`src/rtl/axi_lite_pkg.sv`:
```
// Shared definitions for the AXI4-Lite queued write master.
//   - BRESP encodings
//   - write-master FSM state enum
package axi_lite_pkg;

  localparam logic [1:0] RESP_OKAY   = 2'b00;
  localparam logic [1:0] RESP_EXOKAY = 2'b01;
  localparam logic [1:0] RESP_SLVERR = 2'b10;
  localparam logic [1:0] RESP_DECERR = 2'b11;

  typedef enum logic [1:0] {
    ST_IDLE  = 2'd0,
    ST_ISSUE = 2'd1,
    ST_RESP  = 2'd2
  } state_t;

endpackage

```
`src/rtl/axi_lite_cmd_fifo.sv`:
```
// Synchronous command FIFO for the queued AXI-Lite writer.
// Ports:
//   clk, rst  : clock, synchronous active-high reset (pointers/occupancy only)
//   push      : write request; lands when not full, or when a pop frees a slot
//   pop       : read request; ignored while empty
//   wdata     : entry to store
//   rdata     : head entry, read from the register array
//   full/empty: occupancy flags
//   fill      : number of stored entries, 0..DEPTH
module axi_lite_cmd_fifo #(
  parameter int WIDTH = 68,
  parameter int DEPTH = 4
) (
  input  logic                         clk,
  input  logic                         rst,
  input  logic                         push,
  input  logic                         pop,
  input  logic [WIDTH-1:0]             wdata,
  output logic [WIDTH-1:0]             rdata,
  output logic                         full,
  output logic                         empty,
  output logic [$clog2(DEPTH+1)-1:0]   fill
);

  localparam int PW = $clog2(DEPTH);
  localparam int FW = $clog2(DEPTH + 1);

  logic [WIDTH-1:0] mem [DEPTH];
  logic [PW-1:0]    wr_ptr;
  logic [PW-1:0]    rd_ptr;
  logic             do_push;
  logic             do_pop;

  assign do_pop  = pop && !empty;
  assign do_push = push && (!full || do_pop);

  assign full  = (fill == FW'(DEPTH));
  assign empty = (fill == '0);
  assign rdata = mem[rd_ptr];

  always_ff @(posedge clk) begin
    if (rst) begin
      wr_ptr <= '0;
      rd_ptr <= '0;
      fill   <= '0;
    end else begin
      if (do_push) wr_ptr <= wr_ptr + 1'b1;
      if (do_pop)  rd_ptr <= rd_ptr + 1'b1;
      fill <= fill + FW'(do_push) - FW'(do_pop);
    end
  end

  always_ff @(posedge clk) begin
    if (do_push) mem[wr_ptr] <= wdata;
  end

endmodule

```
`src/rtl/axi_lite_queued_writer.sv`:
```
// AXI4-Lite write master fed by a command queue.
// Each queued command becomes one AW + one W transfer issued concurrently,
// followed by a B response. Non-OKAY responses re-issue the same command up
// to MAX_RETRY times; one Done pulse (with Done_Err) closes every command.
// Ports:
//   ACLK, ARESET         : clock, synchronous active-high reset
//   AW*/W*/B*            : AXI4-Lite write channels (master side)
//   Cmd_Valid/Ready/...  : command push interface (address, data, strobes)
//   Done, Done_Err       : one-cycle completion pulse and final error status
//   Busy, Fill           : activity flag and queue occupancy
module axi_lite_queued_writer
  import axi_lite_pkg::*;
#(
  parameter int         ADDR_W    = 32,
  parameter int         DATA_W    = 32,
  parameter int         DEPTH     = 4,
  parameter int         MAX_RETRY = 2,
  parameter logic [2:0] PROT      = 3'b000
) (
  input  logic                       ACLK,
  input  logic                       ARESET,
  output logic                       AWVALID,
  input  logic                       AWREADY,
  output logic [ADDR_W-1:0]          AWADDR,
  output logic [2:0]                 AWPROT,
  output logic                       WVALID,
  input  logic                       WREADY,
  output logic [DATA_W-1:0]          WDATA,
  output logic [DATA_W/8-1:0]        WSTRB,
  input  logic                       BVALID,
  output logic                       BREADY,
  input  logic [1:0]                 BRESP,
  input  logic                       Cmd_Valid,
  output logic                       Cmd_Ready,
  input  logic [ADDR_W-1:0]          Cmd_Addr,
  input  logic [DATA_W-1:0]          Cmd_Data,
  input  logic [DATA_W/8-1:0]        Cmd_Strb,
  output logic                       Done,
  output logic                       Done_Err,
  output logic                       Busy,
  output logic [$clog2(DEPTH+1)-1:0] Fill
);

  localparam int STRB_W = DATA_W / 8;
  localparam int CMD_W  = ADDR_W + DATA_W + STRB_W;
  localparam int RTY_W  = (MAX_RETRY > 0) ? $clog2(MAX_RETRY + 1) : 1;
  localparam logic [RTY_W-1:0] MAX_R = RTY_W'(MAX_RETRY);

  state_t             state;
  state_t             state_n;
  logic [RTY_W-1:0]   retry;
  logic [RTY_W-1:0]   retry_n;
  logic               awvalid_n;
  logic               wvalid_n;
  logic               bready_n;
  logic               done_n;
  logic               err_n;
  logic               load;

  logic [CMD_W-1:0]   head;
  logic               fifo_full;
  logic               fifo_empty;

  axi_lite_cmd_fifo #(
    .WIDTH (CMD_W),
    .DEPTH (DEPTH)
  ) u_fifo (
    .clk   (ACLK),
    .rst   (ARESET),
    .push  (Cmd_Valid),
    .pop   (state == ST_IDLE),
    .wdata ({Cmd_Addr, Cmd_Data, Cmd_Strb}),
    .rdata (head),
    .full  (fifo_full),
    .empty (fifo_empty),
    .fill  (Fill)
  );

  assign Cmd_Ready = !fifo_full;
  assign Busy      = (state != ST_IDLE) || !fifo_empty;
  assign AWPROT    = PROT;

  always_comb begin
    state_n   = state;
    retry_n   = retry;
    awvalid_n = AWVALID;
    wvalid_n  = WVALID;
    bready_n  = BREADY;
    done_n    = 1'b0;
    err_n     = 1'b0;
    load      = 1'b0;
    case (state)
      ST_IDLE: begin
        if (!fifo_empty) begin
          load      = 1'b1;
          awvalid_n = 1'b1;
          wvalid_n  = 1'b1;
          retry_n   = '0;
          state_n   = ST_ISSUE;
        end
      end
      ST_ISSUE: begin
        // AW and W complete independently; B is only accepted once both are done.
        if (AWREADY) awvalid_n = 1'b0;
        if (WREADY)  wvalid_n  = 1'b0;
        if (!awvalid_n && !wvalid_n) begin
          bready_n = 1'b1;
          state_n  = ST_RESP;
        end
      end
      ST_RESP: begin
        // BREADY is held high for the whole state, so BVALID alone is the handshake.
        if (BVALID) begin
          bready_n = 1'b0;
          if (BRESP == RESP_OKAY) begin
            done_n  = 1'b1;
            state_n = ST_IDLE;
          end else if (retry < MAX_R) begin
            retry_n   = retry + 1'b1;
            awvalid_n = 1'b1;
            wvalid_n  = 1'b1;
            state_n   = ST_ISSUE;
          end else begin
            done_n  = 1'b1;
            err_n   = 1'b1;
            state_n = ST_IDLE;
          end
        end
      end
      default: state_n = ST_IDLE;
    endcase
  end

  always_ff @(posedge ACLK) begin
    if (ARESET) begin
      state    <= ST_IDLE;
      retry    <= '0;
      AWVALID  <= 1'b0;
      WVALID   <= 1'b0;
      BREADY   <= 1'b0;
      Done     <= 1'b0;
      Done_Err <= 1'b0;
      AWADDR   <= '0;
      WDATA    <= '0;
      WSTRB    <= '0;
    end else begin
      state    <= state_n;
      retry    <= retry_n;
      AWVALID  <= awvalid_n;
      WVALID   <= wvalid_n;
      BREADY   <= bready_n;
      Done     <= done_n;
      Done_Err <= err_n;
      if (load) {AWADDR, WDATA, WSTRB} <= head;
    end
  end

endmodule

```
`config.mk`:
```
export PLATFORM = ihp-sg13g2
export DESIGN_NAME = axi_lite_queued_writer
export DESIGN_NICKNAME = d
export VERILOG_FILES = /design/src/rtl/axi_lite_pkg.sv /design/src/rtl/axi_lite_cmd_fifo.sv /design/src/rtl/axi_lite_queued_writer.sv
export SDC_FILE = /design/constraint.sdc
export NUM_CORES = 1
export LEC_CHECK = 0
export ABC_AREA = 1
export BUFFER_PORTS_ARGS = -buffer_cell sg13g2_buf_4
export CAP_MARGIN = 20
export CORE_ASPECT_RATIO = 1.5
export CORE_MARGIN = 35
export CORE_UTILIZATION = 40
export DETAILED_ROUTE_END_ITERATION = 8
export GPL_ROUTABILITY_DRIVEN = 0
export PLACE_DENSITY_LB_ADDON = 0.08
export REMOVE_ABC_BUFFERS = 1
export SYNTH_ARGS = -nofsm -noshare
export SYNTH_HDL_FRONTEND = slang
export SYNTH_SLANG_ARGS = --single-unit
```
`constraint.sdc`:
```
create_clock -name ACLK -period 2.2 [get_ports ACLK]
set_clock_uncertainty 0.2 [all_clocks]
set_input_delay 0.66 -clock ACLK [delete_from_list [all_inputs] [get_ports ACLK]]
set_output_delay 0.66 -clock ACLK [all_outputs]
set_load 0.01 [all_outputs]
```
== Word level (Yosys, flattened, before mapping) ==
Memories as Yosys holds them, arrays and structs flattened. A register that Yosys moved wholly into a read port is not among the register bits.
Index checks and enable logic that the tools add are counted.
Widths: inputs -> output; s select.

* Flip-flop bits (word level): 16
* Bits in writable memories: 272
* Input bits: 76
* Output and inout bits: 81
* Word-level logic and storage cells: 79
* Memories kept: 1

{| class="wikitable"
|+ Memory list
! name !! depth !! bits a word !! read ports !! clocked after memory_dff !! wr ports !! line !! text
|-
| u_fifo.mem || 4 || 68 || 1 || 1 || 1 || axi_lite_cmd_fifo.sv:28 || <nowiki>logic [WIDTH-1:0] mem [DEPTH];</nowiki>
|}

* $add $sub $neg: 5
* Magnitude comparators: 1
* Equality and inequality tests: 8
* Mux-type cells: 30
* Bitwise logic cells: 2
* Reductions and logical operators: 22

{| class="wikitable"
|+ Operator list
! kind !! count
|-
| $mux 1 || 18
|-
| $mux 2 || 7
|-
| $ne 2x2->1 const B || 5
|-
| $reduce_and 5->1 || 2
|-
| $add 2x1->2 const B || 3
|-
| $pmux 1 s3 || 2
|-
| $pmux 2 s3 || 1
|-
| $reduce_and 3->1 || 2
|-
| $reduce_bool 2->1 || 3
|-
| $logic_not 1->1 || 4
|-
| $logic_not 2->1 || 2
|-
| $pmux 2 s2 || 1
|-
| $reduce_or 4->1 || 1
|-
| $add 3x1->3 || 1
|-
| $eq 3x3->1 const B || 1
|-
| $logic_and 1x1->1 || 3
|-
| $logic_not 3->1 || 1
|-
| $reduce_bool 3->1 || 1
|-
| $reduce_or 3->1 || 1
|-
| $sub 3x1->3 || 1
|-
| $eq 2x1->1 const B || 1
|-
| $eq 2x2->1 const B || 1
|-
| $logic_or 1x1->1 || 2
|-
| $lt 2x2->1 const B || 1
|-
| 2 further kinds || 3
|}

== Depth between registers and ports, before layout ==
* Depth after elaboration: 7
* Depth in mapped cells: 10

== Modules after synthesis ==
From an unflattened synthesis, not the netlist that was laid out.

* Cells, all modules: 1755
* Area, all modules: 29789.9 um^2

{| class="wikitable"
|+ By module, submodules not included
! module !! instances !! cells an instance !! area an instance (um^2)
|-
| axi_lite_cmd_fifo || 1 || 1394 || 23241.7
|-
| axi_lite_queued_writer || 1 || 361 || 6548.2
|}

== Worst setup path before layout ==
OpenSTA, ideal clock, no wires.

* Kind: input -> register
* From: input port ARESET
* To: register AWADDR[10] (read register of u_fifo.mem)
* Library setup time: 0.124 ns
* Arrival: 1.225 ns
* Path slack: 0.651 ns
* Stages: 6
* Path buffers: 3
* Path through: buf_1 -> inv_1 -> buf_2 -> buf_1 -> o21ai_1 -> a21oi_1

{| class="wikitable"
|+ RTL lines
! what !! line !! text
|-
| start, declared || axi_lite_queued_writer.sv:21 || <nowiki>input logic ARESET,</nowiki>
|-
| end, declared || axi_lite_queued_writer.sv:24 || <nowiki>output logic [ADDR_W-1:0] AWADDR,</nowiki>
|}

== Worst setup path in the final report ==
* From: register u_fifo.fill[1]
* To: output port Busy

* Longest elaborated chain between the ends: 3

{| class="wikitable"
|+ Ends and longest elaborated chain
! what !! line !! text
|-
| start, declared || axi_lite_cmd_fifo.sv:22 || <nowiki>output logic [$clog2(DEPTH+1)-1:0] fill</nowiki>
|-
| start signal, assigned || axi_lite_cmd_fifo.sv:49 || <nowiki>fill <= fill + FW'(do_push) - FW'(do_pop);</nowiki>
|-
| $logic_not 3->1 || axi_lite_cmd_fifo.sv:38 || <nowiki>assign empty = (fill == '0);</nowiki>
|-
| $logic_not 1->1 || - ||
|-
| $logic_or 1x1->1 || axi_lite_queued_writer.sv:80 || <nowiki>assign Busy = (state != ST_IDLE) || !fifo_empty;</nowiki>
|-
| end, declared || axi_lite_queued_writer.sv:40 || <nowiki>output logic Busy,</nowiki>
|}

No other way between the ends.

==> reports/summary.txt <==
DRC Markers - 0
# nets final - 2,389
RSZ-0062 raised after global routing - no
Routed WL per cell - 24.73 um
Inserted Diodes - 0
cells resized by post-CTS repair - 0
Hold Buf Count CTS - 0
final setup fails - 0
Antenna Violating Nets Remaining - 0
total power - 24.37 mW
crit end category - output port
Worst VDD drop - 8.576 mV
Longest Clk Path Bufs - 3
outcome - finished, final reports clean
fin crit share - 0.8044
maxcap violations - 0
IO Pins - 157
global-route usage over all layers - 0.06349
Chip Height - 402.5 um
most frequent cells in the layout - 356 x dfrbpq_1, 356 x tiehi, 345 x o21ai_1
Root Buffer - buf_16
clock sinks - 356
Layout area overhead - 25.33%
via/cell ratio - 5.335
Final HPWL DP - 44.82 mm
die span in x - 291.7 um
largest net degree at the start of global routing - 9
Distinct cells, synth - 26
port bufs - 153
TritonRoute pass-1 iters - 4
setup TNS - 0 ns
Clk pin slew, worst setup/hold paths - 0.02 ns
max-fanout violation count - 0
Post-Synthesis Cell Area - 29,480 um2
flop-to-flop setup slack - 0.45 ns
Syn Inst Count - 1,669
relative slew slack - 0.8993
PwrDens - 659.6 nW/um2
CP cell instances - nor2_1 > nand3_1 > buf_4
leak pwr - 2449 nW
initial antenna violation count - 0
H-tree depth - 3
total gr overflow - 0
row cnt - 87
fillers - 4,195
CTS tree - done
Critical path buffers and inverters - 1
well tap count - 0
CP Max Fanout - 6
critical path class - flip-flop to output port
worst hold slack - 0.08399 ns
CP max-delay cell - dfrbpq_1
post-layout util - 0.5077
via count - 12.35k
die area - 117,400 um2
global-route wire length before repair - 87.83 mm
Warnings, synthesis - 1
Core Region - 72,770 um2
share of cells above drive strength 1 - 0.1097
setup slack after layout - 0.4303 ns
CP Data Arrival Time - 0.91 ns
Critical Path Start Type - flip-flop
hold crit path type - flip-flop to flip-flop
Setup Fix Bufs, Post-CTS - 0
f_max - 0.5651 GHz
required time of the critical path - 1.34 ns
Initial DRC Count - 514
Crit path max-delay family - simple AND/OR/NAND/NOR gates
Hold Vio Cnt, Final - 0
pre-CTS setup slack - 0.1758 ns
Mapped Avg Cell Area - 17.66 um2
vias in the first global route - 12.93k
flops & latches, synth - 356
initial core utilization - 0.4051
Tmin final - 1.770 ns
post-synthesis sequential area ratio - 0.5917
number of buffers created by CTS - 54
Slew Viols, Final - 0
Worst Max-Slew Pin Slew - 0.2524 ns
total wire length - 57.25 mm
worst skew pair latency - 0.28 ns
Max stage delay on crit path - 0.22 ns
-- tightest hold or removal path, delay by kind of cell, from the launching register on --
kind	cells	cell delay [ns]
AO/OA/AOI/OAI	1	0.04
flip-flops	1	0.17
AND/OR/NAND/NOR	1	0.04
-- per-layer routing --
layer	GRT usage	part of all wire	routed length [um]
Metal2	0.1510	0.53	30360
Metal5	0	0	0
Metal3	0.1070	0.46	26440
Metal4	0	0.0079	450
-- stage by stage --
step | cell area [um2] | instances
5_1_grt | 36950 | 2315
2_1_floorplan | 30450 | 1900
3_5_place_dp | 34350 | 2257
6_report | 36950 | 2315
3_3_place_gp | 34340 | 2256
4_1_cts | 36950 | 2315
-- final timing paths --
path	startpoint	cells past startpoint	end
worst max-delay path	u_fifo.fill[1]	3	Busy
worst max register to register	u_fifo.fill[2]	12	u_fifo.mem[0][57]
worst min-delay path	u_fifo.mem[3][25]	2	u_fifo.mem[3][25]
worst min register to register	u_fifo.mem[3][25]	2	u_fifo.mem[3][25]
-- power by group --
group / total [mW] / internal [mW] / switching (mW)
combinational: 5.50 / 2.55 / 2.95
clock: 5.71 / 3.77 / 1.94
sequential: 13.2 / 12.3 / 0.846
-- registers in the layout, indices dropped and copies added (netlist names), 2 cells and up --
register,count
u_fifo.mem,272
AWADDR,32
WDATA,32
WSTRB,4
u_fifo.fill,3
retry,2
state,2
u_fifo.rd_ptr,2
u_fifo.wr_ptr,2
-- kinds of logic after synthesis --
| group | Yosys count | share of synthesized area |
|---|---|---|
| buf+inv | 284 | 0.08427 |
| xor+xnor | 2 | 0.0009849 |
| simple gates | 398 | 0.1046 |
| other cells | 2 | 0.0004924 |
| mux | 68 | 0.04186 |
| compound gates | 559 | 0.1761 |
| flops | 356 | 0.5917 |
-- synthesized netlist by cell type --
cell / number / area, um2
buf_8: 17 / 401.0
buf_16: 4 / 181.4
nand2_1: 285 / 2068
nor2_2: 2 / 21.77
nor2b_1: 2 / 18.14
o21ai_1: 345 / 3130
and2_1: 2 / 18.14
nand3_1: 8 / 72.58
inv_2: 2 / 14.52
dfrbpq_1: 356 / 17440
tiehi: 1 / 7.258
buf_2: 28 / 254.0
nor2_1: 13 / 94.35
tielo: 1 / 7.258
nand2b_1: 71 / 644.1
mux2_1: 68 / 1234
a22oi_1: 68 / 737.7
xnor2_1: 1 / 14.52
buf_4: 31 / 450.0
a21oi_1: 146 / 1325
xor2_1: 1 / 14.52
nor3_1: 10 / 90.72
nand2_2: 4 / 43.55
inv_1: 156 / 849.1
nand4_1: 1 / 10.89
buf_1: 46 / 333.8
-- layout make-up --
| type | instances | area, um2 | share of cell area |
|---|---|---|---|
| clock inverters | 1 | 10.89 | 0.0002947 |
| repair buffers | 357 | 3901 | 0.1056 |
| inverters | 158 | 863.7 | 0.02338 |
| clock buffers | 57 | 2586 | 0.06998 |
| multi-input cells | 1027 | 9540 | 0.2582 |
| flip-flops and latches | 356 | 17440 | 0.4720 |
| tie cells | 359 | 2605 | 0.07052 |
Note: power is estimated with default switching activity, not from simulation.
